===== config.mk =====
export PLATFORM = ihp-sg13g2
export DESIGN_NAME = mtt_walker
export DESIGN_NICKNAME = d
export VERILOG_FILES = /design/src/rtl/mtt_pkg.sv /design/src/rtl/mtt_perm_decode.sv /design/src/rtl/mtt_walker.sv
export SDC_FILE = /design/constraint.sdc
export NUM_CORES = 1
export LEC_CHECK = 0
export BUFFER_PORTS_ARGS = -buffer_cell sg13g2_buf_2
export CAP_MARGIN = 20
export CORE_MARGIN = 24
export CORE_UTILIZATION = 53
export CTS_CLUSTER_DIAMETER = 60
export DETAILED_ROUTE_END_ITERATION = 16
export GPL_TIMING_DRIVEN = 1
export PLACE_DENSITY = 0.93
export SLEW_MARGIN = 15
export SYNTH_ARGS = -nofsm -noshare
export SYNTH_HDL_FRONTEND = slang
export SYNTH_SLANG_ARGS = --single-unit

===== constraint.sdc =====
create_clock -name clk_i -period 2.13 [get_ports clk_i]
set_clock_uncertainty 0.2 [all_clocks]
set_input_delay 0.639 -clock clk_i [delete_from_list [all_inputs] [get_ports clk_i]]
set_output_delay 0.639 -clock clk_i [all_outputs]
set_load 0.02 [all_outputs]

===== src/rtl/mtt_pkg.sv =====
// +--------------------------------------------------------------------+
// | mtt_pkg : shared types and encodings for the MTT walker            |
// | Rev 1.0 : initial release                                          |
// +--------------------------------------------------------------------+
`default_nettype none

package mtt_pkg;

    typedef enum logic [2:0] {
        ST_IDLE    = 3'd0,
        ST_L1_REQ  = 3'd1,
        ST_L1_WAIT = 3'd2,
        ST_L2_REQ  = 3'd3,
        ST_L2_WAIT = 3'd4,
        ST_RESP    = 3'd5
    } mtt_state_t;

    localparam logic [1:0] MTT_L1_DENY  = 2'b00;
    localparam logic [1:0] MTT_L1_ALLOW = 2'b01;
    localparam logic [1:0] MTT_L1_PTR   = 2'b10;
    localparam logic [1:0] MTT_L1_RSVD  = 2'b11;

    localparam logic [1:0] MTT_L2_NONE  = 2'b00;
    localparam logic [1:0] MTT_L2_RO    = 2'b01;
    localparam logic [1:0] MTT_L2_RSVD  = 2'b10;
    localparam logic [1:0] MTT_L2_RW    = 2'b11;

    localparam logic [1:0] CAUSE_NONE   = 2'd0;
    localparam logic [1:0] CAUSE_BUS    = 2'd1;
    localparam logic [1:0] CAUSE_RSVD   = 2'd2;

    localparam int L1_LSB  = 30;
    localparam int L2_LSB  = 17;
    localparam int FLD_LSB = 12;

endpackage

`default_nettype wire


===== src/rtl/mtt_perm_decode.sv =====
// +--------------------------------------------------------------------+
// | mtt_perm_decode : combinational decode of one L1 or L2 MTT entry   |
// | Rev 1.0 : initial release                                          |
// +--------------------------------------------------------------------+
`default_nettype none

module mtt_perm_decode
    import mtt_pkg::*;
#(
    parameter int PA_W = 34
) (
    input  logic [63:0]      i_entry,
    input  logic             i_level,
    input  logic [4:0]       i_fld_idx,
    input  logic             i_write,
    output logic             o_allow,
    output logic [1:0]       o_cause,
    output logic             o_ptr_valid,
    output logic [PA_W-13:0] o_next_ptr
);

    logic [1:0] w_fld;

    assign w_fld      = i_entry[{i_fld_idx, 1'b0} +: 2];
    assign o_next_ptr = i_entry[PA_W-1:FLD_LSB];

    always_comb begin
        o_allow     = 1'b0;
        o_cause     = CAUSE_NONE;
        o_ptr_valid = 1'b0;
        if (!i_level) begin
            case (i_entry[1:0])
                MTT_L1_DENY:  o_allow     = 1'b0;
                MTT_L1_ALLOW: o_allow     = 1'b1;
                MTT_L1_PTR:   o_ptr_valid = 1'b1;
                default:      o_cause     = CAUSE_RSVD;
            endcase
        end else begin
            case (w_fld)
                MTT_L2_NONE: o_allow = 1'b0;
                MTT_L2_RO:   o_allow = !i_write;
                MTT_L2_RW:   o_allow = 1'b1;
                default:     o_cause = CAUSE_RSVD;
            endcase
        end
    end

endmodule

`default_nettype wire


===== src/rtl/mtt_walker.sv =====
// +--------------------------------------------------------------------+
// | mtt_walker : two-level MTT walker, allow/deny/fault per access     |
// | Optional single-entry L1 pointer cache: define MTT_L1_CACHE_EN     |
// | Rev 1.0 : initial release                                          |
// +--------------------------------------------------------------------+
`default_nettype none

module mtt_walker
    import mtt_pkg::*;
#(
    parameter int PA_W   = 34,
    parameter int DATA_W = 64
) (
    input  logic              clk_i,
    input  logic              rst_i,
    input  logic              mtt_en_i,
    input  logic [PA_W-13:0]  mttp_base_i,
    input  logic              flush_i,
    input  logic              req_valid_i,
    output logic              req_ready_o,
    input  logic [PA_W-1:0]   req_paddr_i,
    input  logic              req_write_i,
    output logic              mem_req_valid_o,
    input  logic              mem_req_ready_i,
    output logic [PA_W-1:0]   mem_req_addr_o,
    input  logic              mem_rsp_valid_i,
    input  logic [DATA_W-1:0] mem_rsp_data_i,
    input  logic              mem_rsp_err_i,
    output logic              rsp_valid_o,
    input  logic              rsp_ready_i,
    output logic              rsp_allow_o,
    output logic [1:0]        rsp_cause_o
);

    mtt_state_t                r_state;
    logic [L1_LSB-1:FLD_LSB]   r_paddr;
    logic                      r_write;

    logic                      w_dec_allow;
    logic [1:0]                w_dec_cause;
    logic                      w_dec_ptr;
    logic [PA_W-13:0]          w_dec_next;
    logic                      w_hit;
    logic [PA_W-13:0]          w_c_ptr;
    logic [PA_W-1:0]           w_l1_addr;
    logic [PA_W-1:0]           w_l2_off_lat;
    logic [PA_W-1:0]           w_l2_off_req;
    logic                      w_unused;

    // Table offsets are index * 8; sums wrap modulo 2^PA_W.
    assign w_l1_addr    = {mttp_base_i, 12'b0}
                        + ({{L1_LSB{1'b0}}, req_paddr_i[PA_W-1:L1_LSB]} << 3);
    assign w_l2_off_lat = {{(PA_W-13){1'b0}}, r_paddr[L1_LSB-1:L2_LSB]} << 3;
    assign w_l2_off_req = {{(PA_W-13){1'b0}}, req_paddr_i[L1_LSB-1:L2_LSB]} << 3;

    mtt_perm_decode #(
        .PA_W (PA_W)
    ) u_decode (
        .i_entry     (mem_rsp_data_i),
        .i_level     (r_state == ST_L2_WAIT),
        .i_fld_idx   (r_paddr[FLD_LSB+4:FLD_LSB]),
        .i_write     (r_write),
        .o_allow     (w_dec_allow),
        .o_cause     (w_dec_cause),
        .o_ptr_valid (w_dec_ptr),
        .o_next_ptr  (w_dec_next)
    );

`ifdef MTT_L1_CACHE_EN
    logic                r_c_valid;
    logic [PA_W-31:0]    r_c_idx;
    logic [PA_W-31:0]    r_c_pidx;
    logic [PA_W-13:0]    r_c_ptr;

    always_ff @(posedge clk_i) begin
        if (r_state == ST_IDLE && req_valid_i) begin
            r_c_pidx <= req_paddr_i[PA_W-1:L1_LSB];
        end
        // Flush takes priority over a fill landing in the same cycle.
        if (rst_i || flush_i) begin
            r_c_valid <= 1'b0;
        end else if (r_state == ST_L1_WAIT && mem_rsp_valid_i && !mem_rsp_err_i && w_dec_ptr) begin
            r_c_valid <= 1'b1;
            r_c_idx   <= r_c_pidx;
            r_c_ptr   <= w_dec_next;
        end
    end

    assign w_hit    = r_c_valid && !flush_i && (r_c_idx == req_paddr_i[PA_W-1:L1_LSB]);
    assign w_c_ptr  = r_c_ptr;
    assign w_unused = &{1'b0, req_paddr_i[FLD_LSB-1:0]};
`else
    assign w_hit    = 1'b0;
    assign w_c_ptr  = '0;
    assign w_unused = &{1'b0, flush_i, req_paddr_i[FLD_LSB-1:0]};
`endif

    always_ff @(posedge clk_i) begin
        if (rst_i) begin
            r_state         <= ST_IDLE;
            r_paddr         <= '0;
            r_write         <= 1'b0;
            req_ready_o     <= 1'b1;
            mem_req_valid_o <= 1'b0;
            mem_req_addr_o  <= '0;
            rsp_valid_o     <= 1'b0;
            rsp_allow_o     <= 1'b0;
            rsp_cause_o     <= CAUSE_NONE;
        end else begin
            case (r_state)
                ST_IDLE: begin
                    if (req_valid_i) begin
                        r_paddr     <= req_paddr_i[L1_LSB-1:FLD_LSB];
                        r_write     <= req_write_i;
                        req_ready_o <= 1'b0;
                        if (!mtt_en_i) begin
                            rsp_valid_o <= 1'b1;
                            rsp_allow_o <= 1'b1;
                            rsp_cause_o <= CAUSE_NONE;
                            r_state     <= ST_RESP;
                        end else if (w_hit) begin
                            mem_req_valid_o <= 1'b1;
                            mem_req_addr_o  <= {w_c_ptr, 12'b0} + w_l2_off_req;
                            r_state         <= ST_L2_REQ;
                        end else begin
                            mem_req_valid_o <= 1'b1;
                            mem_req_addr_o  <= w_l1_addr;
                            r_state         <= ST_L1_REQ;
                        end
                    end
                end
                ST_L1_REQ, ST_L2_REQ: begin
                    if (mem_req_ready_i) begin
                        mem_req_valid_o <= 1'b0;
                        r_state         <= (r_state == ST_L1_REQ) ? ST_L1_WAIT : ST_L2_WAIT;
                    end
                end
                ST_L1_WAIT, ST_L2_WAIT: begin
                    if (mem_rsp_valid_i) begin
                        if (mem_rsp_err_i) begin
                            rsp_valid_o <= 1'b1;
                            rsp_allow_o <= 1'b0;
                            rsp_cause_o <= CAUSE_BUS;
                            r_state     <= ST_RESP;
                        end else if (r_state == ST_L1_WAIT && w_dec_ptr) begin
                            mem_req_valid_o <= 1'b1;
                            mem_req_addr_o  <= {w_dec_next, 12'b0} + w_l2_off_lat;
                            r_state         <= ST_L2_REQ;
                        end else begin
                            rsp_valid_o <= 1'b1;
                            rsp_allow_o <= w_dec_allow && (w_dec_cause == CAUSE_NONE);
                            rsp_cause_o <= w_dec_cause;
                            r_state     <= ST_RESP;
                        end
                    end
                end
                ST_RESP: begin
                    if (rsp_ready_i) begin
                        rsp_valid_o <= 1'b0;
                        rsp_allow_o <= 1'b0;
                        rsp_cause_o <= CAUSE_NONE;
                        req_ready_o <= 1'b1;
                        r_state     <= ST_IDLE;
                    end
                end
                default: begin
                    mem_req_valid_o <= 1'b0;
                    rsp_valid_o     <= 1'b0;
                    req_ready_o     <= 1'b1;
                    r_state         <= ST_IDLE;
                end
            endcase
        end
    end

endmodule

`default_nettype wire


Word-level counts from Yosys, hierarchy flattened
Index checks and enable logic that the tools add are counted.

word-level totals
  bits in registers = 62
  bits of input ports = 130
  output and inout bits = 40
  logic and storage cells = 105

cells by class
  $add $sub $neg = 2
  equality and inequality tests = 18
  shifts and indexed selects = 1
  mux-type cells = 51
  bitwise logic cells = 3
  reduce and logical (&&, ||, !) cells = 21

operator list
  cell                                                              count
  34-bit two-way mux                                                5
  34-bit case mux with 2 select lines                               1
  64-bit by 7-bit indexed part select with 2-bit output             1
  34-bit by 16-bit adder with 34-bit output                         1
  34-bit by 7-bit adder with 34-bit output                          1
  3-bit two-way mux                                                 8
  1-bit two-way mux                                                 21
  2-bit two-way mux                                                 9
  6-bit AND reduction                                               3
  2-bit inequality test (second input constant)                     8
  3-bit case mux with 4 select lines                                1
  1-bit case mux with 4 select lines                                2
  7-bit AND reduction                                               1
  3-bit by 2-bit == test with 1-bit output (second input constant)  2
  3-bit == test (second input constant)                             2
  2-bit logical NOT                                                 3
  1-bit case mux with 3 select lines                                2
  2-bit case mux with 3 select lines                                1
  3-bit OR reduction                                                2
  2-bit by 1-bit == test with 1-bit output (second input constant)  2
  2-bit == test (second input constant)                             2
  4-bit AND reduction                                               1
  2-bit OR reduction                                                2
  4-bit OR reduction                                                1
  11 further kinds                                                  14

Depth between registers and ports, before layout
Gate-level depths: netlist of run 1.

  depth in word-level cells = 11
  depth in mapped cells = 10
  depth with buffers taken out = 6

Cells and area by module
From an unflattened synthesis of run 1, not the netlist that was laid out.

unflattened totals
  cells, all modules = 557
  area total of the unflattened synthesis = 8,068.4 µm²

by module, submodules not included
  module           times used  cells each  area each (µm²)  sequential area each (µm²)
  mtt_walker       1           450         6,624.2          2,890.3
  mtt_perm_decode  1           107         1,444.2          0.0

Least setup slack after synthesis of run 1
Ideal clock, no wire load.

  path type = input port to flip-flop
  start point = input port mem_rsp_data_i[14]
  end point = register mem_req_addr_o[32]
  setup time = 0.119 ns
  arrival = 1.604 ns
  slack = 0.207 ns
  cell stages on the path = 9
  buffers on the path = 3
  cell sequence = buf_2 nand2_1 a221oi_1 or3_1 buf_2 buf_2 nand4_1 nor4_1 nand2b_1

between the ends
  word-level cells in the longest chain between the ends = 5

RTL lines
  what                                       RTL line           text
  start: declaration                         mtt_walker.sv:27   input logic [DATA_W-1:0] mem_rsp_data_i,
  34-bit by 16-bit adder with 34-bit output  mtt_walker.sv:147  mem_req_addr_o <= {w_dec_next, 12'b0} + w_l2_off_lat;
  34-bit two-way mux                         mtt_walker.sv:145  end else if (r_state == ST_L1_WAIT && w_dec_ptr) begin
  34-bit two-way mux                         mtt_walker.sv:140  if (mem_rsp_err_i) begin
  34-bit two-way mux                         mtt_walker.sv:139  if (mem_rsp_valid_i) begin
  34-bit case mux with 2 select lines        mtt_walker.sv:110  case (r_state)
  end signal: assignment                     mtt_walker.sv:123  mem_req_addr_o <= {w_c_ptr, 12'b0} + w_l2_off_req;
  end signal: assignment                     mtt_walker.sv:127  mem_req_addr_o <= w_l1_addr;
  end signal: assignment                     mtt_walker.sv:147
  end: declaration                           mtt_walker.sv:25   output logic [PA_W-1:0] mem_req_addr_o,

No other way between the ends. The select of a mux whose other input is x is not followed.
A chain may end at the register's enable or synchronous reset.

Worst setup path after layout of run 1
  start point = register r_state[2]
  end point = register mem_req_addr_o[23]

between the ends
  word-level cells in the longest chain between the ends = 5
  elaborated cells on any way between the ends = 14
  those cells by class = 7 x eq/ne; 2 x mux; 5 x reduce/logical

RTL lines
  what                                    RTL line                             text
  start: declaration                      mtt_walker.sv:35                     mtt_state_t r_state;
  start signal: assignment                mtt_walker.sv:135                    r_state <= (r_state == ST_L1_REQ) ? ST_L1_WAIT : ST_L2_WAIT;
  3-bit == test                           mtt_walker.sv:60, mtt_walker.sv:110
  1-bit two-way mux                       mtt_perm_decode.sv:31                if (!i_level) begin
  1-bit logical AND                       mtt_walker.sv:145
  2-bit inequality test (no source line)  n/a
  6-bit AND reduction (no source line)    n/a

Several ways; a longest one is shown, not always the timed one.

==> results of run 1 <==
-- power by group through the flow --
stage | logic, W | clock network (W) | registers (W)
floorplan | 0.00105 | 0 | 0.00206
global placement | 0.00154 | 0 | 0.00200
detailed placement | 0.00160 | 0 | 0.00202
CTS | 0.00161 | 0.000925 | 0.00200
global route | 0.00177 | 0.000971 | 0.00203
finish | 0.00163 | 0.000911 | 0.00200
-- cell type report --
cell class | count | share of cell area (%)
clock buffer | 17 | 3.84
clock inverter | 5 | 0.267
inverter | 12 | 0.641
multi-input combinational | 418 | 43.9
sequential | 59 | 28.4
tie | 62 | 4.41
timing repair buffer | 213 | 18.6
-- path summary, 6_finish.rpt --
kind                                      to                       startpoint  cells after the start  slack, ns
max          mem_req_addr_o[23]$_SDFFE_PP0P_          r_state[2]$_SDFFE_PP0P_                      9       0.21
min          mem_req_addr_o[27]$_SDFFE_PP0P_  mem_req_addr_o[27]$_SDFFE_PP0P_                      2       0.09
max reg2reg  mem_req_addr_o[23]$_SDFFE_PP0P_          r_state[2]$_SDFFE_PP0P_                      9       0.21
min reg2reg  mem_req_addr_o[27]$_SDFFE_PP0P_  mem_req_addr_o[27]$_SDFFE_PP0P_                      2       0.09
-- routing by layer --
metal | up-vias | global-route usage [%]
Metal1 | 2369 | -
Metal4 | 0 | 0.577
Metal5 | - | 0
Metal3 | 223 | 14.6
Metal2 | 2171 | 26.9
-- registers in the layout (all words and copies together) (netlist names) --
register         count
mem_req_addr_o      31
rsp_valid_o          1
mem_req_valid_o      1
rsp_allow_o          1
rsp_cause_o          2
r_paddr             18
r_write              1
req_ready_o          1
r_state              3
-- Yosys cell counts, types with 12 or more instances --
library cell / n / area share (%)
dfrbpq_1: 59 / 36
nor3_1: 15 / 1.7
nor2_1: 37 / 3.4
nand2b_1: 15 / 1.7
nand2_1: 77 / 7.0
inv_1: 12 / 0.82
and2_1: 17 / 1.9
buf_2: 14 / 1.6
nand3_1: 27 / 3.1
mux2_1: 41 / 9.4
a21oi_1: 42 / 4.8
o21ai_1: 37 / 4.2
and3_1: 12 / 1.9
buf_1: 29 / 2.6
nand4_1: 12 / 1.6
-- through the flow --
step	TNS [ns]	instances	worst slack, ns	utilization, %
2_1_floorplan	0	602	0.207	-
3_3_place_gp	0	764	0.0257	68.1
3_5_place_dp	-0.104	764	-0.0318	68.1
4_1_cts	0	786	0.231	71.1
5_1_grt	0	786	0.0806	71.1
6_report	0	786	0.212	71.1
-- worst reg2reg max path, stage by stage, from the launching register on --
cell,delay (ns)
dfrbpq_1,0.24
buf_1,0.19
nor2b_1,0.20
nand2_1,0.11
a221oi_1,0.16
buf_4,0.18
buf_1,0.16
mux2_1,0.20
a22oi_1,0.10
nand2b_1,0.06
-- cell families after synthesis --
group                  Yosys count
AND/OR/NAND/NOR                256
AO/OA/AOI/OAI                  101
buffers and inverters           63
flip-flops                      59
multiplexers                    47
XOR/XNOR                        14
other                            2
==> reports/results.tsv, run 1 <==
stage	metric	value	unit
run_status	outcome	complete, but fails checks	
run_status	violations	max-fanout violations	
yosys	synth_compound_area_share	12.4	%
sta	max_slew_margin	83.0	%
layout	final_layout_size_suffix_gt1_share	23.5	%
critical_path	cpLargestDelayFamily	buffers and inverters	
power_and_ir_drop	swShare	30.1	%
yosys	syn_avg_cell_area	14.7	µm²
clocking	insertion_delay	0.33	ns
clocking	cts_tree	done	
placement	place.gp.congestion	0.587	
detailed_routing	drc	0	
floorplanning	die-width	170	µm
yosys	synth-xor-area-share	2.56	%
power_and_ir_drop	pwr_density_cell	445	nW/µm²
power_and_ir_drop	power.switching	0.00137	W
layout	fillers	711	
clocking	cts.sinks	59	
sta	min_period	1.92	ns
sta	hold_viol	0	
detailed_routing	antenna_left	0	
hold_path	hold_class	register to register	
placement	place_area	9770	µm²
detailed_routing	wl_metal3	8.98	mm
critical_path	crit_type	register to register	
power_and_ir_drop	totalPowerFinal	0.00454	W
floorplanning	core_area	14300	µm²
critical_path	cp_num_buf_inv	3	
clocking	cts_root_buf	buf_4	
sta	tightest_slew	0.427	ns
yosys	yosys.area_share.simple	29.0	%
critical_path	cpMaxStageDelayCell	dfrbpq_1	
power_and_ir_drop	vdd_drop_max	0.00841	V
yosys	seq_area_frac_synth	36.3	%
run	cap_violations	0	
clocking	ctsLongestPathBuffers	2	
yosys	synth_comb_area_leader	simple AND/OR/NAND/NOR gates	
detailed_routing	via_per_inst	6.06	
detailed_routing	top_layer	Metal4	
yosys	yosys_warnings	1	
detailed_routing	wl_per_cell	28.0	µm
yosys	ys_ff_latch	59	
clocking	cts_made_buffers	17	
sta	slew_violations	0	
critical_path	cpMostUsedCell	buf_1	
layout	area_delta_synth_final	28.2	%
yosys	synthesis.area	7950	µm²
floorplanning	nWellTaps	0	
yosys	muxShareOfSynthArea	12.2	%
layout	final_cell_area	10200	µm²
grt	grt_max_degree	17	
clocking	cts_setup_buffers	0	
layout	antenna_cells	0	
critical_path	cp-start-kind	register	
detailed_routing	drt_wl_total	22.0	mm
placement	io_buffer_count	153	
detailed_routing	dr_total_vias	4763	
critical_path	critPathCaptureType	register	
power_and_ir_drop	leakage	320	nW
grt	antenna_found_initial	0	
sta	fanout_violations	1	
sta	clock.fmax	0.521	GHz
floorplanning	rows	31	
sta	rsz0062_at_grt	no	
floorplanning	start_util	55.4	%
sta	period_share	90.1	%
grt	grt_pass1_vias	4744	
detailed_routing	metal2_length	11.8	mm
yosys	synth.distinct_cells	37	
clocking	path_clk_slew	0.03	ns
critical_path	arrival	1.93	ns
sta	whs	0.0910	ns
placement	hpwl	18.3	mm
power_and_ir_drop	clkPwrFrac	20.1	%
layout	nNetsFinal	913	
grt	gr-total-overflow	0	
clocking	ctsHoldBuffers	0	
critical_path	crit_fanout	8	
clocking	cts-resized-gates	0	
grt	grt_pass1_wl	33.0	mm
floorplanning	die_h	170	µm
layout	final_common_cell	buf_2	
detailed_routing	dr.first_iter.drc_count	472	
critical_path	max_stage_delay	0.24	ns
detailed_routing	dr.pass1.iters	4	
detailed_routing	wl_metal4	1.24	mm
critical_path	cp_cell_sequence	buf_1 -> nor2b_1 -> nand2_1 -> a221oi_1 -> buf_4 -> buf_1 -> mux2_1 -> a22oi_1 -> nand2b_1	
sta	setup-violations-final	0	
floorplanning	io_pins	170	
critical_path	crit_required	2.14	ns
floorplanning	dieArea	29100	µm²
yosys	ys.flop_type	dfrbpq_1	
layout	final_cell_mix	buf_2 (159), nand2_1 (77), dfrbpq_1 (59), tiehi (59), buf_1 (49)	
power_and_ir_drop	intPower	0.00317	W
power_and_ir_drop	pwr-share-comb	35.8	%
layout	final-seq-area	2890	µm²
power_and_ir_drop	power_frac_seq	44.1	%
layout	multi_input_area	4470	µm²
clocking	htreeDepth	4	
grt	grt_use_total	10.2	%
yosys	synthCells	542	
Power figures use the tool's default switching activity.
==> inputs of run 2 (changes only) <==
--- a/config.mk
+++ b/config.mk
@@ -13,6 +13,7 @@
 export DETAILED_ROUTE_END_ITERATION = 16
 export GPL_TIMING_DRIVEN = 1
 export PLACE_DENSITY = 0.93
+export REMOVE_ABC_BUFFERS = 1
 export SLEW_MARGIN = 15
 export SYNTH_ARGS = -nofsm -noshare
 export SYNTH_HDL_FRONTEND = slang
==> run 2 against run 1 <==
  * The flow still finishes with violations (max-fanout violations)
  * Via count stayed put
  * Final area grew 0.18%
  * Final cell count increased by 0.51%
  * Core utilization grew 0.13 points
  * Critical path type unchanged
  * Critical endpoint is now mem_req_addr_o[30]$_SDFFE_PP0P_
  * Largest cell class unchanged
==> reports/results.tsv, run 2 (same netlist as run 1, synthesis figures left out) <==
stage	metric	value	unit
run_status	outcome	complete, but fails checks	
run_status	violations	max-fanout violations	
clocking	ctsLongestPathBuffers	2	
clocking	cts_made_buffers	17	
critical_path	crit_fanout	8	
grt	grt_pass1_vias	4614	
critical_path	rrSetupSlack	0.14	ns
detailed_routing	via_per_inst	6.03	
sta	setup-violations-final	0	
layout	nNetsFinal	917	
critical_path	cp-start-kind	register	
layout	largest_register	mem_req_addr_o	
clocking	cts_root_buf	buf_4	
detailed_routing	wl_per_cell	27.7	µm
sta	tightest_slew	0.432	ns
power_and_ir_drop	leakage	320	nW
clocking	htreeDepth	4	
floorplanning	die-width	170	µm
layout	fin_util	71.2	%
placement	io_buffer_count	153	
sta	hold_viol	0	
detailed_routing	dr_total_vias	4763	
floorplanning	dieArea	29100	µm²
floorplanning	die_h	170	µm
layout	final_cell_mix	buf_2 (162), nand2_1 (77), dfrbpq_1 (59), tiehi (59), buf_1 (51)	
hold_path	hold_class	register to register	
floorplanning	rows	31	
detailed_routing	dr.pass1.iters	7	
run	cap_violations	0	
layout	final_cell_area	10200	µm²
placement	place_area	9790	µm²
power_and_ir_drop	vdd_drop_max	0.00650	V
clocking	cts.sinks	59	
layout	antenna_cells	0	
detailed_routing	antenna_left	0	
sta	min_period	1.99	ns
floorplanning	io_pins	170	
layout	largest_register_ffs	31	
detailed_routing	wl_metal4	1.34	mm
detailed_routing	drc	0	
sta	max_slew_margin	82.8	%
sta	rsz0062_at_grt	no	
critical_path	crit_type	register to register	
sta	fanout_violations	1	
sta	period_share	93.5	%
floorplanning	nWellTaps	0	
placement	place.gp.congestion	0.601	
layout	area_delta_synth_final	28.4	%
grt	grt_pass1_wl	32.4	mm
clocking	path_clk_slew	0.03	ns
clocking	insertion_delay	0.33	ns
power_and_ir_drop	pwr_density_cell	444	nW/µm²
grt	grt_max_degree	17	
grt	grt_use_total	10.1	%
grt	antenna_found_initial	0	
critical_path	crit_required	2.11	ns
detailed_routing	drt_wl_total	21.9	mm
placement	hpwl	18.4	mm
clocking	ctsHoldBuffers	0	
detailed_routing	dr.first_iter.drc_count	462	
critical_path	critPathCaptureType	register	
sta	slew_violations	0	
grt	gr-total-overflow	0	
detailed_routing	metal2_length	11.3	mm
floorplanning	start_util	55.4	%
clocking	cts-resized-gates	0	
sta	clock.fmax	0.502	GHz
detailed_routing	wl_metal3	9.20	mm
layout	final_common_cell	buf_2	
layout	largestRegisters	mem_req_addr_o x31, r_paddr x18, r_state x3	
layout	final_layout_size_suffix_gt1_share	23.7	%
critical_path	arrival	1.97	ns
floorplanning	core_area	14300	µm²
clocking	cts_tree	done	
clocking	cts_setup_buffers	0	
-- run 2: cell types whose count changed in the layout (fill, tap and decap cells not counted), sizes merged --
cell	previous run	this run
buf	230	234
-- run 2: report_power, final --
group	switching, W	internal (W)
Sequential	0.000137	0.00187
Combinational	0.000904	0.000715
Clock	0.000339	0.000571
-- run 2: routing by layer --
metal	global-route usage, %	up-vias	part of all wire, %
Metal5	0	-	0
Metal2	26.2	2148	52
Metal3	14.9	233	42
Metal4	0.359	0	6.1
Metal1	-	2382	-
-- run 2: path summary, 6_finish.rpt --
| kind | from | end | cells after the start |
|---|---|---|---|
| setup / recovery | r_state[2]$_SDFFE_PP0P_ | mem_req_addr_o[30]$_SDFFE_PP0P_ | 8 |
| hold / removal | mem_req_valid_o$_SDFFE_PP0P_ | mem_req_valid_o$_SDFFE_PP0P_ | 2 |
| setup reg to reg | r_state[2]$_SDFFE_PP0P_ | mem_req_addr_o[30]$_SDFFE_PP0P_ | 8 |
| hold reg to reg | mem_req_valid_o$_SDFFE_PP0P_ | mem_req_valid_o$_SDFFE_PP0P_ | 2 |
-- run 2: area by class of cell --
class / count / area (µm²)
Fill cell: 681 / 4130
Sequential cell: 59 / 2890
Clock inverter: 5 / 27.2
Multi-Input combinational cell: 418 / 4470
Inverter: 12 / 65.3
Tie cell: 62 / 450
Clock buffer: 17 / 392
Timing Repair Buffer: 217 / 1920
-- run 2: metrics by stage --
step                      total power (W)  worst slack [ns]  instances  hold WS [ns]  setup TNS (ns)
after floorplan                   0.00298             -1.07        551        0.0708          -25.53
after CTS                         0.00453             0.210        790        0.0903               0
after global placement            0.00354            0.0204        768        0.0783               0
after global routing              0.00477            0.0182        790         0.111               0
final                             0.00454             0.138        790        0.0922               0
after detailed placement          0.00362           -0.0608        768        0.0803          -0.431
-- run 2: worst max-delay path, cell delays in order (launching register included) --
cell and delay (ns):
dfrbpq_1 0.24, buf_1 0.17, inv_1 0.15, nand2_1 0.13, a221oi_1 0.28, buf_4 0.22, buf_1 0.15, nand3_1 0.16
o21ai_1 0.16
==> inputs of run 3 (changes only) <==
--- a/config.mk
+++ b/config.mk
@@ -8,11 +8,11 @@
 export BUFFER_PORTS_ARGS = -buffer_cell sg13g2_buf_2
 export CAP_MARGIN = 20
 export CORE_MARGIN = 24
-export CORE_UTILIZATION = 53
+export CORE_UTILIZATION = 48
 export CTS_CLUSTER_DIAMETER = 60
 export DETAILED_ROUTE_END_ITERATION = 16
 export GPL_TIMING_DRIVEN = 1
-export PLACE_DENSITY = 0.93
+export PLACE_DENSITY = 0.89
 export REMOVE_ABC_BUFFERS = 1
 export SLEW_MARGIN = 15
 export SYNTH_ARGS = -nofsm -noshare
==> constraint.sdc (replaced) <==
create_clock -name clk_i -period 1.7 [get_ports clk_i]
set_clock_uncertainty 0.2 [all_clocks]
set_input_delay 0.51 -clock clk_i [delete_from_list [all_inputs] [get_ports clk_i]]
set_output_delay 0.51 -clock clk_i [all_outputs]
set_load 0.02 [all_outputs]
==> run 3 against run 2 <==
  * The run still ends with max-fanout violations unresolved
  * Largest cell class unchanged
  * Combinational power is 38% higher
  * Sequential share of layout area shrank 1.4 points
  * Final area up 5.7%
  * Clock-buffer cell count is the same
  * First-iteration DRC count down 23%
  * Worst hold slack got worse by 0.0047 ns
  * Critical path depth increased by 1
  * Total power increased by 30%
  * Non-clock buffer count up 54
==> reports/results.tsv, run 3 (same netlist as run 1, synthesis figures left out) <==
stage	metric	value	unit
critical_path	cpMaxStageDelayCell	dfrbpq_2	
critical_path	worst_r2r_startpoint	r_state[1]$_SDFFE_PP0P_	
clocking	cts_made_buffers	17	
critical_path	cp_cell_sequence	buf_1 -> nor2_2 -> a21oi_1 -> a221oi_1 -> buf_4 -> buf_1 -> mux2_1 -> a22oi_1 -> nand2b_1	
critical_path	rrSetupSlack	0.02	ns
floorplanning	die-width	177	µm
layout	antenna_cells	0	
layout	largestRegisters	mem_req_addr_o x31, r_paddr x18, r_state x3	
floorplanning	start_util	49.6	%
clocking	insertion_delay	0.33	ns
layout	final_cell_mix	buf_2 (173), buf_1 (86), nand2_1 (77)	
sta	fanout_violations	1	
floorplanning	core_area	16000	µm²
critical_path	reg2regPathDepth	9	
placement	hpwl	18.8	mm
critical_path	arrival	1.68	ns
placement	io_buffer_count	153	
critical_path	max_stage_delay	0.22	ns
floorplanning	nWellTaps	0	
sta	fin_ws	0.0235	ns
grt	grt_pass1_vias	4908	
sta	setup-violations-final	0	
critical_path	worst-path-stages	9	
sta	rsz0062_at_grt	yes	
critical_path	crit_fanout	8	
hold_path	hold_class	register to register	
run	cap_violations	0	
layout	area_delta_synth_final	35.7	%
layout	final_layout_size_suffix_gt1_share	26.2	%
detailed_routing	dr.first_iter.drc_count	356	
layout	nNetsFinal	971	
floorplanning	io_pins	170	
sta	period_share	98.6	%
clocking	cts_tree	done	
sta	slew_violations	0	
clocking	htreeDepth	4	
clocking	ctsLongestPathBuffers	2	
power_and_ir_drop	pwr_density_cell	547	nW/µm²
detailed_routing	dr.pass1.iters	5	
critical_path	reg2reg_to	mem_req_addr_o[32]$_SDFFE_PP0P_	
power_and_ir_drop	leakage	393	nW
sta	hold_viol	0	
layout	final_common_cell	buf_2	
layout	largest_register_ffs	31	
detailed_routing	antenna_left	0	
clocking	ctsHoldBuffers	0	
detailed_routing	via_per_inst	5.88	
detailed_routing	drt_wl_total	22.9	mm
run_status	outcome	complete, but fails checks	
critical_path	cp-start-kind	register	
critical_path	cpMostUsedCell	buf_1	
floorplanning	rows	33	
critical_path	crit_end	mem_req_addr_o[32]$_SDFFE_PP0P_	
critical_path	cp_num_buf_inv	3	
grt	antenna_found_initial	0	
sta	setup_tns	0	ns
sta	tightest_slew	0.212	ns
sta	min_period	1.68	ns
critical_path	critPathCaptureType	register	
detailed_routing	dr_total_vias	4965	
placement	place.gp.congestion	0.608	
run_status	violations	max-fanout violations	
power_and_ir_drop	vdd_drop_max	0.0115	V
critical_path	crit_required	1.71	ns
grt	grt_pass1_wl	34.2	mm
detailed_routing	drc	0	
critical_path	cpLargestDelayFamily	compound AO/OA/AOI/OAI gates	
layout	largest_register	mem_req_addr_o	
floorplanning	die_h	177	µm
grt	gr-total-overflow	0	
sta	clock.fmax	0.596	GHz
floorplanning	dieArea	31200	µm²
power_and_ir_drop	totalPowerFinal	0.00590	W
clocking	cts.sinks	59	
clocking	path_clk_slew	0.03	ns
grt	grt_use_total	9.78	%
layout	fin_util	67.3	%
placement	preCtsSetupSlack	-0.327	ns
detailed_routing	wl_per_cell	27.1	µm
clocking	cts_root_buf	buf_4	
grt	grt_max_degree	17	
critical_path	setup.worst_path.start	r_state[1]$_SDFFE_PP0P_	
critical_path	crit_type	register to register	
sta	max_slew_margin	91.5	%
run 3: changes by cell type in the layout (fill, tap and decap cells not counted), sizes merged:
cell  previous run  this run
buf            234       288
run 3: tightest hold or removal path: stages (launching register included):
cell      delay (ns)
dfrbpq_1        0.18
nand3_1         0.04
o21ai_1         0.04
run 3: cell type report:
| cell class | count | area (µm²) |
|---|---|---|
| Tie cell | 62 | 450 |
| Fill cell | 829 | 5250 |
| Clock inverter | 5 | 27.2 |
| Multi-Input combinational cell | 418 | 4530 |
| Inverter | 12 | 65.3 |
| Timing Repair Buffer | 271 | 2420 |
| Clock buffer | 17 | 392 |
| Sequential cell | 59 | 2900 |
run 3: through the flow:
step	hold slack (ns)	std cells	instance area, µm²
floorplan	0.0708	551	7880
global placement	0.0779	815	10200
detailed placement	0.0810	815	10200
CTS	0.0895	838	10600
global route	0.108	844	10800
finish	0.0875	844	10800
run 3: report_power, final:
part           internal [W]  total (W)  switching, W
clock network      0.000716    0.00115      0.000438
logic               0.00103    0.00223       0.00120
registers           0.00235    0.00251      0.000162
total               0.00410    0.00590       0.00180
run 3: what timing repair did:
action | CTS | global route
endpoints found under the setup margin | 15 | 43
setup buffers | 1 | 6
gates resized for setup | 3 | 26
pin swaps | 1 | 10
endpoints found under the hold margin | 0 | 0
run 3: worst min path at each step:
stage	startpoint	to	slack, ns	cells after the start
after floorplan	r_paddr[17]$_SDFFE_PP0P_	r_paddr[17]$_SDFFE_PP0P_	0.07	2
after global placement	mem_req_addr_o[31]$_SDFFE_PP0P_	mem_req_addr_o[31]$_SDFFE_PP0P_	0.08	2
after global routing	mem_req_addr_o[12]$_SDFFE_PP0P_	mem_req_addr_o[12]$_SDFFE_PP0P_	0.11	2
final	mem_req_addr_o[27]$_SDFFE_PP0P_	mem_req_addr_o[27]$_SDFFE_PP0P_	0.09	2
after CTS	mem_req_addr_o[27]$_SDFFE_PP0P_	mem_req_addr_o[27]$_SDFFE_PP0P_	0.09	2
after detailed placement	mem_req_addr_o[27]$_SDFFE_PP0P_	mem_req_addr_o[27]$_SDFFE_PP0P_	0.08	2
run 3: per-layer routing:
layer | global-route usage (%) | up-vias | routed length, µm | share of wire [%]
Metal1 | - | 2490 | - | -
Metal3 | 14.7 | 245 | 9850 | 43
Metal2 | 25.3 | 2228 | 11700 | 51
Metal4 | 0.334 | 2 | 1310 | 5.7
Metal5 | 0 | - | 9 | 0.039
